### src/rtl/hd44780_status_leds.sv
// hd44780_status_leds: status indicators for the board top.
// Provides N independent LED channels. Each channel has a 2-bit mode (off / on / blink / button)
// and a PWM brightness level. The block also has a free-running heartbeat and a synchronised,
// debounced user button with a press strobe.
//
// Ports:
//   i_clk        system clock
//   i_rst_n      asynchronous active-low reset (deassertion synchronised by the top)
//   i_mode       per-channel mode, channel k at [2k+1:2k]
//   i_level      per-channel brightness, channel k at [PWM_BITS*(k+1)-1:PWM_BITS*k]
//   i_button     raw button, active high, asynchronous to i_clk
//   o_led        registered LED drive, polarity per ACTIVE_LOW mask
//   o_heartbeat  registered alive indicator, high during the first half of the blink period
//   o_button     debounced button level, active high
//   o_press      one-cycle strobe after each debounced 0->1 transition
module hd44780_status_leds #(
   parameter int unsigned         CHANNELS      = 4,
   parameter int unsigned         PWM_BITS      = 3,
   parameter int unsigned         BLINK_BITS    = 25,
   parameter int unsigned         DEBOUNCE_BITS = 16,
   parameter logic [CHANNELS-1:0] ACTIVE_LOW    = '0
) (
   input  logic                         i_clk,
   input  logic                         i_rst_n,
   input  logic [2*CHANNELS-1:0]        i_mode,
   input  logic [PWM_BITS*CHANNELS-1:0] i_level,
   input  logic                         i_button,
   output logic [CHANNELS-1:0]          o_led,
   output logic                         o_heartbeat,
   output logic                         o_button,
   output logic                         o_press
);

   localparam int unsigned MODE_BITS = 2;

   typedef enum logic [MODE_BITS-1:0] {
      MODE_OFF    = 2'b00,
      MODE_ON     = 2'b01,
      MODE_BLINK  = 2'b10,
      MODE_BUTTON = 2'b11
   } mode_e;

   logic [PWM_BITS-1:0]      pwm_ctr;
   logic [BLINK_BITS-1:0]    blink_ctr;
   logic                     blink_on_c;
   logic                     btn_s1;
   logic                     btn_s2;
   logic [DEBOUNCE_BITS-1:0] db_ctr;
   logic                     btn_prev;
   logic [CHANNELS-1:0]      bright_c;
   logic [CHANNELS-1:0]      on_c;

   // Free-running PWM and blink timebases
   always_ff @(posedge i_clk or negedge i_rst_n) begin
      if (!i_rst_n) begin
         pwm_ctr   <= '0;
         blink_ctr <= '0;
      end else begin
         pwm_ctr   <= pwm_ctr + PWM_BITS'(1);
         blink_ctr <= blink_ctr + BLINK_BITS'(1);
      end
   end

   assign blink_on_c = ~blink_ctr[BLINK_BITS-1];

   // Per-channel brightness gate and mode decode
   always_comb begin
      logic [PWM_BITS-1:0]  lvl;
      logic [MODE_BITS-1:0] md;
      bright_c = '0;
      on_c     = '0;
      lvl      = '0;
      md       = '0;
      for (int unsigned k = 0; k < CHANNELS; k++) begin
         lvl = i_level[k*PWM_BITS +: PWM_BITS];
         md  = i_mode[k*MODE_BITS +: MODE_BITS];
         // Full-scale level is forced to 100% rather than (2^P-1)/2^P
         bright_c[k] = (lvl == '1) || (pwm_ctr < lvl);
         case (mode_e'(md))
            MODE_OFF:    on_c[k] = 1'b0;
            MODE_ON:     on_c[k] = bright_c[k];
            MODE_BLINK:  on_c[k] = bright_c[k] & blink_on_c;
            MODE_BUTTON: on_c[k] = bright_c[k] & o_button;
            default:     on_c[k] = 1'b0;
         endcase
      end
   end

   // Registered LED and heartbeat drive; reset leaves every LED dark
   always_ff @(posedge i_clk or negedge i_rst_n) begin
      if (!i_rst_n) begin
         o_led       <= ACTIVE_LOW;
         o_heartbeat <= 1'b1;
      end else begin
         o_led       <= on_c ^ ACTIVE_LOW;
         o_heartbeat <= blink_on_c;
      end
   end

   // Two-flop synchroniser for the asynchronous button
   always_ff @(posedge i_clk or negedge i_rst_n) begin
      if (!i_rst_n) begin
         btn_s1 <= 1'b0;
         btn_s2 <= 1'b0;
      end else begin
         btn_s1 <= i_button;
         btn_s2 <= btn_s1;
      end
   end

   // Debouncer: accept a new level only after it has held for 2^DEBOUNCE_BITS clocks
   always_ff @(posedge i_clk or negedge i_rst_n) begin
      if (!i_rst_n) begin
         db_ctr   <= '0;
         o_button <= 1'b0;
      end else if (btn_s2 == o_button) begin
         db_ctr <= '0;
      end else if (db_ctr == '1) begin
         o_button <= btn_s2;
         db_ctr   <= '0;
      end else begin
         db_ctr <= db_ctr + DEBOUNCE_BITS'(1);
      end
   end

   // Press strobe: one cycle after the debounced level rises
   always_ff @(posedge i_clk or negedge i_rst_n) begin
      if (!i_rst_n) begin
         btn_prev <= 1'b0;
         o_press  <= 1'b0;
      end else begin
         btn_prev <= o_button;
         o_press  <= o_button & ~btn_prev;
      end
   end

endmodule

### config.mk
export PLATFORM = ihp-sg13g2
export DESIGN_NAME = hd44780_status_leds
export DESIGN_NICKNAME = d
export VERILOG_FILES = /design/src/rtl/hd44780_status_leds.sv
export SDC_FILE = /design/constraint.sdc
export NUM_CORES = 1
export LEC_CHECK = 0
export ABC_AREA = 1
export BUFFER_PORTS_ARGS = -buffer_cell sg13g2_buf_4
export CAP_MARGIN = 10
export CORE_MARGIN = 35
export CORE_UTILIZATION = 30
export DETAILED_ROUTE_END_ITERATION = 7
export PLACE_DENSITY = 0.48
export SLEW_MARGIN = 20
export SYNTH_ARGS = -nofsm -noshare
export SYNTH_HDL_FRONTEND = slang
export SYNTH_SLANG_ARGS = --single-unit
### constraint.sdc
create_clock -name i_clk -period 2.9 [get_ports i_clk]
set_clock_uncertainty 0.05 [all_clocks]
set_input_delay 0.58 -clock i_clk [delete_from_list [all_inputs] [get_ports i_clk]]
set_output_delay 0.58 -clock i_clk [all_outputs]
set_load 0.02 [all_outputs]
Word level (Yosys, flattened, before mapping)
Index checks and enable logic that the tools add are counted.

word-level totals
  memories kept = 0
  memory bits (read-only) = 0
  bits in latches = 0
  bits in writable memories = 0
  output and inout bits = 7
  register bits = 54

operators by class
  add/sub/neg operators = 3
  multipliers = 0
  bitwise operators = 12
  divide/modulo/power cells = 0
  $lt $le $gt $ge = 4
  eq/ne operators = 18
  reductions and logical operators = 9
  shift operators = 0
  multiplexer cells = 6

operator list
  kind                                                                   count
  16-bit 2-to-1 mux                                                      2
  25-bit by 1-bit adder with 25-bit output, second input constant        1
  16-bit by 1-bit adder with 16-bit output, second input constant        1
  16-bit equality test, second input constant                            1
  2-bit equality test, second input constant                             8
  1-bit one-hot mux with 4 select lines                                  4
  3-bit equality test, second input constant                             4
  3-bit < comparator                                                     4
  1-bit bitwise AND                                                      9
  2-bit by 1-bit equality test with 1-bit output, second input constant  4
  2-bit zero test                                                        4
  1-bit logical OR                                                       4
  3-bit by 1-bit adder with 3-bit output, second input constant          1
  1-bit inverter                                                         3
  2-bit AND reduction                                                    1
  1-bit equality test                                                    1

Logic depth before layout (Yosys ltp)
Gate-level depths: netlist of the first run.

  depth in word-level cells = 4
  mapped depth = 13
  depth with buffers taken out = 13

Worst setup path before layout of the first run
Ideal clock, no wire load.

  kind = flip-flop to flip-flop
  start = register blink_ctr[0]
  end = register blink_ctr[21]
  setup time = 123 ps
  buffers on the path = 0
  cell stages (with the launch flop) = 9
  arrival time = 1517 ps
  path slack = 1211 ps
  cell sequence = dfrbpq_1 -> nand3_1 -> nor3_2 -> nand4_1 -> nor3_2 -> nand4_1 -> nor3_2 -> nand2_1 -> xnor2_1

on the way
  cells in the longest elaborated chain, start to end = 1

ends and longest elaborated chain
  what                                      line  text
  from (decl)                               44    logic [BLINK_BITS-1:0] blink_ctr;
  from (signal assigned)                    60    blink_ctr <= blink_ctr + BLINK_BITS'(1);
  25-bit by 1-bit adder with 25-bit output  60

No other way between the ends.
A chain may end at the register's enable or synchronous reset.

Final worst setup path of the first run
  start = register blink_ctr[0]
  end = register blink_ctr[24]

The elaborated chain is that of the path after synthesis.

==> results of run 1 <==
## synthesized netlist by cell type, drive strengths merged
cell type  number  share of area, %
nand3           9               1.9
inv            27               3.5
and3            1              0.30
and2            1              0.22
xor2            6               2.1
nand2          22               3.8
nor2           34               6.0
xnor2          12               4.2
a21oi           8               1.7
dfrbpq         54                63
nor2b          18               3.9
buf             1              0.17
nand4           5               1.3
nor3           19               4.8
a221oi          4               1.4
o21ai           3              0.65
nor4            4               1.0
## metal layers
| metal | vias up | GRT usage [%] |
|---|---|---|
| Metal5 | - | 0 |
| Metal4 | 0 | 0 |
| Metal1 | 886 | - |
| Metal2 | 623 | 6.71 |
| Metal3 | 7 | 4.01 |
## worst reg2reg max path: cells and delay by family (launching register included)
kind             cells  stage delay, ns
DFF                  1            0.22
and+or+nand+nor      8            1.54
## flip-flops by register name, indices dropped and copies added (netlist names)
signal       cells
btn_prev         1
o_button         1
db_ctr          16
o_heartbeat      1
o_led            4
blink_ctr       25
o_press          1
btn_s1           1
pwm_ctr          3
btn_s2           1
## cell families after synthesis
group | share of synthesized area (%)
compound gates | 3.76
xor+xnor | 6.23
buf+inv | 3.68
flops | 63.1
simple gates | 23.3
## cell type report
class | count | area [um^2] | area share [%]
flip-flops and latches | 54 | 2650 | 54.9
multi-input cells | 146 | 1400 | 29.0
repair buffers | 38 | 486 | 10.1
inverters | 27 | 147 | 3.05
clock buffers | 9 | 131 | 2.71
clock inverters | 2 | 10.9 | 0.226
## report_power, final
| group | total [W] | internal (W) | switching (W) |
|---|---|---|---|
| combinational | 0.0000481 | 0.0000248 | 0.0000232 |
| sequential | 0.00101 | 0.00100 | 0.00000244 |
| clock | 0.000265 | 0.000116 | 0.000148 |
## stage by stage
step | instances | utilization, %
5_1_grt | 276 | 36.0
3_5_place_dp | 265 | 34.9
4_1_cts | 276 | 36.0
3_3_place_gp | 265 | 34.9
2_1_floorplan | 228 | -
6_report | 276 | 36.0
## path summary, 6_finish.rpt
path | from | to | slack [ns] | depth (start not counted)
worst max-delay path | blink_ctr[0] | blink_ctr[24] | 0.98 | 8
worst min-delay path | btn_s1 | btn_s2 | 0.15 | 0
worst max register to register | blink_ctr[0] | blink_ctr[24] | 0.98 | 8
worst min register to register | btn_s1 | btn_s2 | 0.15 | 0
max in group asynchronous | i_rst_n | db_ctr[15] | 1.71 | 3
min in group asynchronous | i_rst_n | o_led[2] | 0.50 | 1
==> impl_metrics.tcl, run 1 <==
set metrics [dict create \
    cts_setup_buffers 0 \
    min_period_ns 1.92 \
    postRouteAntennaNets 0 \
    crit_path_start_kind "register" \
    max_stage_delay_ns 0.30 \
    synth_seq_cells 54 \
    worstPathArrival_ns 1.99 \
    min_path_type "reg2reg" \
    antenna_found_initial 0 \
    wl_metal3_um 2410 \
    wl_metal4_um 80 \
    highest_layer "Metal4" \
    finalCritPeriodShare_pct 66.3 \
    cp_max_fo 7 \
    syn2layout_area_growth_pct 14.8 \
    cellPowerDensity_nw_per_um2 274 \
    end_kind "register" \
    layout_common_cells "dfrbpq_1, buf_4, nor2_1" \
    max_cap_viol_count 0 \
    hold_buffers 0 \
    crit_path_top_delay_cell "nand4_1" \
    n_tap_cell 0 \
    cts.clk_slew.worst_paths_ns 0.05 \
    cts-root-buf "buf_4" \
    chipHeight_um 188 \
    htreeDepth 3 \
    first_global_vias 1654 \
    grt_pass1_wl_um 10400 \
    ys_types 19 \
    vias 1516 \
    cp_num_buf_inv 0 \
    p_total_w 0.00132 \
    crit_chain "nand3_1 -> nor3_2 -> nand4_1 -> nor3_2 -> nand4_1 -> nor3_2 -> nand4_1 -> nand2_1" \
    first_pass_iters 4 \
    final_common_cell "dfrbpq_1" \
    stdcell_area_um2 4820 \
    drv_slew 0 \
    place_area_um2 4670 \
    status "finished clean" \
    wl_per_cell_um 23.2 \
    drc 0 \
    post-dp-hpwl_um 5070 \
    fin_hold_ws_ns 0.153 \
    grt_max_degree 9 \
    worst_pin_slew_ns 0.285 \
    clock-sinks 54 \
    rows 30 \
    drt-vias-per-instance 5.49 \
    slew_headroom_pct 88.7 \
    finalSetupTns_ns 0 \
    max-vdd-ir-drop_uv 1700 \
    synth-seq-area-share_pct 63.1 \
    synth_warnings 1 \
    first_iter_violations 36 \
    critical_path_class "reg2reg" \
    start_util_pct 31.3 \
    core_area_um2 13400 \
    clock.fmax_ghz 0.520 \
    netlist_instances 228 \
    fillers 870 \
    die_x_um 188 \
    grtUsageTotal_pct 2.61 \
    netlist_area_um2 4190 \
    cts_tree "built" \
    finalWirelength_um 6410 \
    layout_setup_ws_ns 0.979 \
    clock_path_buffers 2 \
    syn_area_per_cell_um2 18.4 \
    clock_latency_ns 0.23 \
    numCtsBuffers 9 \
    p_leak_nw 553 \
    io-pin-count 30 \
    numPortBuffers 29 \
    metal2_length_um 3920 \
    crit_required_ns 2.97 \
    grt_overflow 0 \
    fin_nets 299 \
    cts_resized 0 \
    rsz0062_at_grt "no" \
    dieArea_um2 35400 \
    gp_congestion 0.468 \
    setup_viol 0 \
    hold_violations 0 \
    drive_above_1_share_pct 15.6 \
    dp_slack_ns 0.932 \
    drv_fanout 0 \
    synth_nets 251 \
    cp_top_family "simple AND/OR/NAND/NOR gates" \
    antenna_cells 0 \
]
(Power assumes the default switching activity.)
==> run 2: changes to the inputs <==
--- a/config.mk
+++ b/config.mk
@@ -11,7 +11,7 @@
 export CORE_MARGIN = 35
 export CORE_UTILIZATION = 30
 export DETAILED_ROUTE_END_ITERATION = 7
-export PLACE_DENSITY = 0.48
+export PLACE_DENSITY = 0.49
 export SLEW_MARGIN = 20
 export SYNTH_ARGS = -nofsm -noshare
 export SYNTH_HDL_FRONTEND = slang
==> constraint.sdc (replaced) <==
create_clock -name i_clk -period 1.55 [get_ports i_clk]
set_clock_uncertainty 0.05 [all_clocks]
set_input_delay 0.31 -clock i_clk [delete_from_list [all_inputs] [get_ports i_clk]]
set_output_delay 0.31 -clock i_clk [all_outputs]
set_load 0.02 [all_outputs]
==> run 2 against run 1 <==
Global-route usage decreased by 0.062 points. Die area unchanged. Clock power increased by 110%. Sequential share of layout area decreased by 2.5 points. Critical path depth increased by 3. Sequential power increased by 86%. Register-to-register slack got worse by 0.87 ns. Highest routed layer unchanged. Maximum frequency increased by 33%. Via count increased by 5.1%. Non-clock buffer count increased by 18. Combinational power increased by 94%. Worst hold slack got worse by 0.040 ns.
==> impl_metrics.tcl, run 2 (synthesized netlist as in run 1, its figures left out) <==
set metrics [dict create \
    status "finished clean" \
    max_stage_delay_ns 0.20 \
    end_kind "register" \
    rsz0062_at_grt "yes" \
    io-pin-count 30 \
    cp_num_buf_inv 2 \
    clock_latency_ns 0.23 \
    gr-usage-metal3_pct 3.94 \
    cts.clk_slew.worst_paths_ns 0.05 \
    drv_slew 0 \
    first_iter_violations 49 \
    numPortBuffers 29 \
    chipHeight_um 188 \
    max-vdd-ir-drop_uv 6090 \
    start_util_pct 31.3 \
    clock-sinks 54 \
    wl_metal4_um 18 \
    hold_buffers 0 \
    min_path_type "in2reg" \
    crit_required_ns 1.62 \
    core_area_um2 13400 \
    post-dp-hpwl_um 5010 \
    busiest_layer "Metal2" \
    hold_violations 0 \
    wl_per_cell_um 21.5 \
    p_leak_nw 540 \
    antenna_cells 0 \
    min_period_ns 1.44 \
    gr-usage-metal2_pct 6.53 \
    cp_top_family "simple AND/OR/NAND/NOR gates" \
    finalCritPeriodShare_pct 93.1 \
    grt_overflow 0 \
    numCtsBuffers 9 \
    grt_pass1_wl_um 10300 \
    crit_top_cell "nor3_2" \
    clock.fmax_ghz 0.693 \
    metal4_usage_pct 0 \
    dieArea_um2 35400 \
    regMostFlops "blink_ctr" \
    die_x_um 188 \
    clock_path_buffers 2 \
    cellPowerDensity_nw_per_um2 499 \
    crit_chain "nand3_1 -> nor3_2 -> nand4_1 -> nor3_2 -> nand4_1 -> buf_2 -> nor3_2 -> buf_8 -> nand3_1 -> nand2_1 -> nand2_1" \
    crit_path_start_kind "register" \
    drc 0 \
    fin_nets 317 \
    vias 1593 \
    first_global_vias 1695 \
    drt-vias-per-instance 5.33 \
    cp_max_fo 7 \
    cts-root-buf "buf_4" \
    fin_hold_ws_ns 0.113 \
    slew_headroom_pct 91.5 \
    postRouteAntennaNets 0 \
    drv_fanout 0 \
    setup_viol 0 \
    max_cap_viol_count 0 \
    rows 30 \
    critical_path_class "reg2reg" \
    finalWirelength_um 6420 \
    crit_path_top_delay_cell "dfrbpq_2" \
    final_common_cell "dfrbpq_1" \
    gp_congestion 0.468 \
    drive_above_1_share_pct 20.7 \
    n_tap_cell 0 \
    htreeDepth 3 \
    cts_tree "built" \
    grt_max_degree 9 \
    reg.largest.list "blink_ctr x25, db_ctr x16, o_led x4" \
    syn2layout_area_growth_pct 20.5 \
    grtUsageTotal_pct 2.55 \
    first_pass_iters 4 \
    worstPathArrival_ns 1.52 \
    wl_metal3_um 2420 \
    worst_pin_slew_ns 0.212 \
    largest_reg_flops 25 \
    metal2_length_um 3990 \
    layout_common_cells "dfrbpq_1, buf_4, nor2_1" \
    p_total_w 0.00252 \
    antenna_found_initial 0 \
    final_util_pct 37.7 \
]
==> run 2: changes by cell type in the layout (fill, tap and decap cells not counted), sizes merged <==
cell / change
buf: +23
==> run 2: final cells by class <==
class	count	area (um^2)
Sequential cell	54	2650
Timing Repair Buffer	56	642
Clock inverter	2	10.9
Clock buffer	14	167
Inverter	27	147
Multi-Input combinational cell	146	1440
Fill cell	859	8340
==> run 2: path summary, 6_finish.rpt <==
kind                               from             to  slack (ns)  cells past startpoint
max                        blink_ctr[1]  blink_ctr[24]        0.11                     11
min                            i_button         btn_s1        0.11                      1
max reg2reg                blink_ctr[1]  blink_ctr[24]        0.11                     11
min reg2reg                      btn_s1         btn_s2        0.15                      0
max in group asynchronous       i_rst_n   blink_ctr[4]        0.84                      3
min in group asynchronous       i_rst_n       o_led[1]        0.24                      1
==> run 2: power breakdown <==
group / total, W / switching (W) / internal, W
Sequential: 0.00188 / 0.00000386 / 0.00188
Clock: 0.000547 / 0.000293 / 0.000254
Combinational: 0.0000931 / 0.0000443 / 0.0000488
Total: 0.00252 / 0.000341 / 0.00218
==> run 2: metal layers <==
metal	vias to the layer above	share of wire (%)
Metal1	929	-
Metal2	658	62
Metal3	6	38
Metal4	0	0.28
Metal5	-	0
==> run 2: metrics by stage <==
step / cell area (um^2) / TNS (ns) / setup slack, ns / instances
final: 5050 / 0 / 0.107 / 299
after CTS: 4980 / 0 / 0.0101 / 295
after detailed placement: 4790 / -0.00162 / -0.00162 / 278
after global routing: 5050 / -0.0532 / -0.0335 / 299
after floorplan: 4210 / -0.682 / -0.126 / 228
after global placement: 4790 / 0 / 0.00844 / 278
==> run 2: repair_timing <==
| action | in CTS | in global routing |
|---|---|---|
| setup buffers | 1 | 4 |
| pin swaps | 1 | 7 |
| resized for setup | 1 | 8 |
| setup endpoints to repair | 1 | 9 |
==> run 3: changes to the inputs <==
--- a/config.mk
+++ b/config.mk
@@ -8,10 +8,13 @@
 export ABC_AREA = 1
 export BUFFER_PORTS_ARGS = -buffer_cell sg13g2_buf_4
 export CAP_MARGIN = 10
+export CELL_PAD_IN_SITES_DETAIL_PLACEMENT = 0
+export CELL_PAD_IN_SITES_GLOBAL_PLACEMENT = 1
 export CORE_MARGIN = 35
 export CORE_UTILIZATION = 30
+export CTS_CLUSTER_SIZE = 7
 export DETAILED_ROUTE_END_ITERATION = 7
-export PLACE_DENSITY = 0.49
+export PLACE_DENSITY = 0.58
 export SLEW_MARGIN = 20
 export SYNTH_ARGS = -nofsm -noshare
 export SYNTH_HDL_FRONTEND = slang
==> run 3 against run 2 <==
Design area is 0.40% higher. Register-to-register slack worse by 0.06 ns. Non-clock buffer count is 6 higher. First-iteration DRC count is 53% lower. Critical path depth is 2 higher. Clock power is 2% higher. Final cell count is 2.0% higher. Clock-buffer cell count stayed put. Die area stayed put. Maximum frequency is 4.0% lower. Sequential cell count stayed put. Routed wire length is 1.0% higher. Highest routed layer unchanged.
==> impl_metrics.tcl, run 3 (synthesized netlist as in run 1, its figures left out) <==
set metrics [dict create \
    max-vdd-ir-drop_uv 6380 \
    hold_buffers 0 \
    combinationalPowerShare_pct 3.7 \
    hold_violations 0 \
    max_cap_viol_count 0 \
    drv_fanout 0 \
    regMostFlops "blink_ctr" \
    antenna_cells 0 \
    postRouteAntennaNets 0 \
    layout_common_cells "dfrbpq_1, buf_4, buf_1" \
    max_stage_delay_ns 0.20 \
    gp_congestion 0.487 \
    status "finished clean" \
    cp_max_fo 5 \
    fin_nets 323 \
    critical_path_class "reg2reg" \
    largest_reg_flops 25 \
    drt-vias-per-instance 5.36 \
    reg.largest.list "blink_ctr x25, db_ctr x16, o_led x4" \
    internal_power_w 0.00218 \
    final_util_pct 37.9 \
    io-pin-count 30 \
    drc 0 \
    core_area_um2 13400 \
    clock.fmax_ghz 0.665 \
    start_util_pct 31.3 \
    clock-sinks 54 \
    end_kind "register" \
    grtUsageTotal_pct 2.61 \
    numPortBuffers 29 \
    crit_required_ns 1.62 \
    syn2layout_area_growth_pct 20.9 \
    min_period_ns 1.50 \
    rsz0062_at_grt "yes" \
    fillers 855 \
    vias 1636 \
    sw_frac_of_total_pct 13.8 \
    clock_path_buffers 2 \
    whs_path_depth 1 \
    min_path_type "in2reg" \
    clkPwrFrac_pct 22.0 \
    drive_above_1_share_pct 18.4 \
    grt_overflow 0 \
    first_iter_violations 23 \
    cts.clk_slew.worst_paths_ns 0.05 \
    antenna_found_initial 0 \
    slew_headroom_pct 91.2 \
    rows 30 \
    cellPowerDensity_nw_per_um2 499 \
    die_x_um 188 \
    setup_viol 0 \
    crit_path_start_kind "register" \
    dieArea_um2 35400 \
    final_common_cell "dfrbpq_1" \
    numCtsBuffers 9 \
    p_total_w 0.00253 \
    grt_max_degree 9 \
    crit_top_cell "nand2_2" \
    htreeDepth 3 \
    post-dp-hpwl_um 5000 \
    drv_slew 0 \
    seq_power_share_pct 74.3 \
    n_tap_cell 0 \
    finalWirelength_um 6490 \
    cts_tree "built" \
    p_leak_nw 540 \
    reg2reg_depth 13 \
    crit_path_top_delay_cell "dfrbpq_2" \
    clock_latency_ns 0.24 \
    finalCritPeriodShare_pct 97.0 \
    worstPathArrival_ns 1.57 \
    first_global_vias 1783 \
    worst_pin_slew_ns 0.221 \
    cts-root-buf "buf_4" \
    grt_pass1_wl_um 10500 \
    fin_hold_ws_ns 0.105 \
    p_sw_w 0.000350 \
    wl_per_cell_um 21.3 \
    crit_chain "nand3_1 -> nor2b_1 -> nand2_1 -> nor2b_2 -> nand2_2 -> nor3_2 -> nand2_2 -> nor2b_2 -> nand2_2 -> nor3_2 -> and2_1 -> nor2_1 -> nor2_1" \
    first_pass_iters 4 \
    chipHeight_um 188 \
]
run 3: metrics by stage:
stage	setup WS [ns]	std cells	TNS (ns)	cell area (um^2)
2_1_floorplan	-0.126	228	-0.682	4210
3_3_place_gp	-0.0546	280	-0.0995	4800
3_5_place_dp	-0.0552	280	-0.0890	4800
4_1_cts	0.00462	297	0	5000
5_1_grt	-0.150	305	-0.726	5070
6_report	0.0473	305	0	5070
run 3: metal layers:
layer / wire length [um] / GRT usage [%] / share of wire [%] / vias to the layer above
Metal2: 3590 / 6.09 / 55 / 693
Metal5: 0 / 0 / 0 / -
Metal1: - / - / - / 938
Metal3: 2870 / 4.49 / 44 / 5
Metal4: 34 / 0 / 0.52 / 0
run 3: final timing paths:
check	startpoint	to	slack, ns
min in group asynchronous	i_rst_n	pwm_ctr[2]	0.23
max	db_ctr[1]	db_ctr[15]	0.05
max reg2reg	db_ctr[1]	db_ctr[15]	0.05
min reg2reg	btn_s1	btn_s2	0.15
max in group asynchronous	i_rst_n	blink_ctr[8]	0.80
min	i_button	btn_s1	0.11
run 3: area by class of cell:
class	instances	area, um^2	area share (%)
timing repair buffer	62	670	13.2
clock buffer	14	167	3.29
inverter	27	147	2.90
multi-input combinational	146	1430	28.1
sequential	54	2650	52.3
clock inverter	2	10.9	0.215
run 3: critical path: cells and delay by family (launching register included):
kind / cells / cell delay (ns)
AND/OR/NAND/NOR: 13 / 1.14
flip-flops: 1 / 0.20
run 3: power groups by stage:
stage | Sequential [W] | Combinational (W) | Clock, W
floorplan | 0.00191 | 0.0000169 | 0
global placement | 0.00191 | 0.0000958 | 0
detailed placement | 0.00191 | 0.0000954 | 0
CTS | 0.00188 | 0.0000959 | 0.000581
global route | 0.00188 | 0.000105 | 0.000624
finish | 0.00188 | 0.0000940 | 0.000556
run 3: repair_timing:
| action | in CTS | in global routing |
|---|---|---|
| setup buffers | 1 | 8 |
| resized for setup | 4 | 2 |
| setup endpoints to repair | 3 | 14 |
| pin swaps | 2 | 10 |
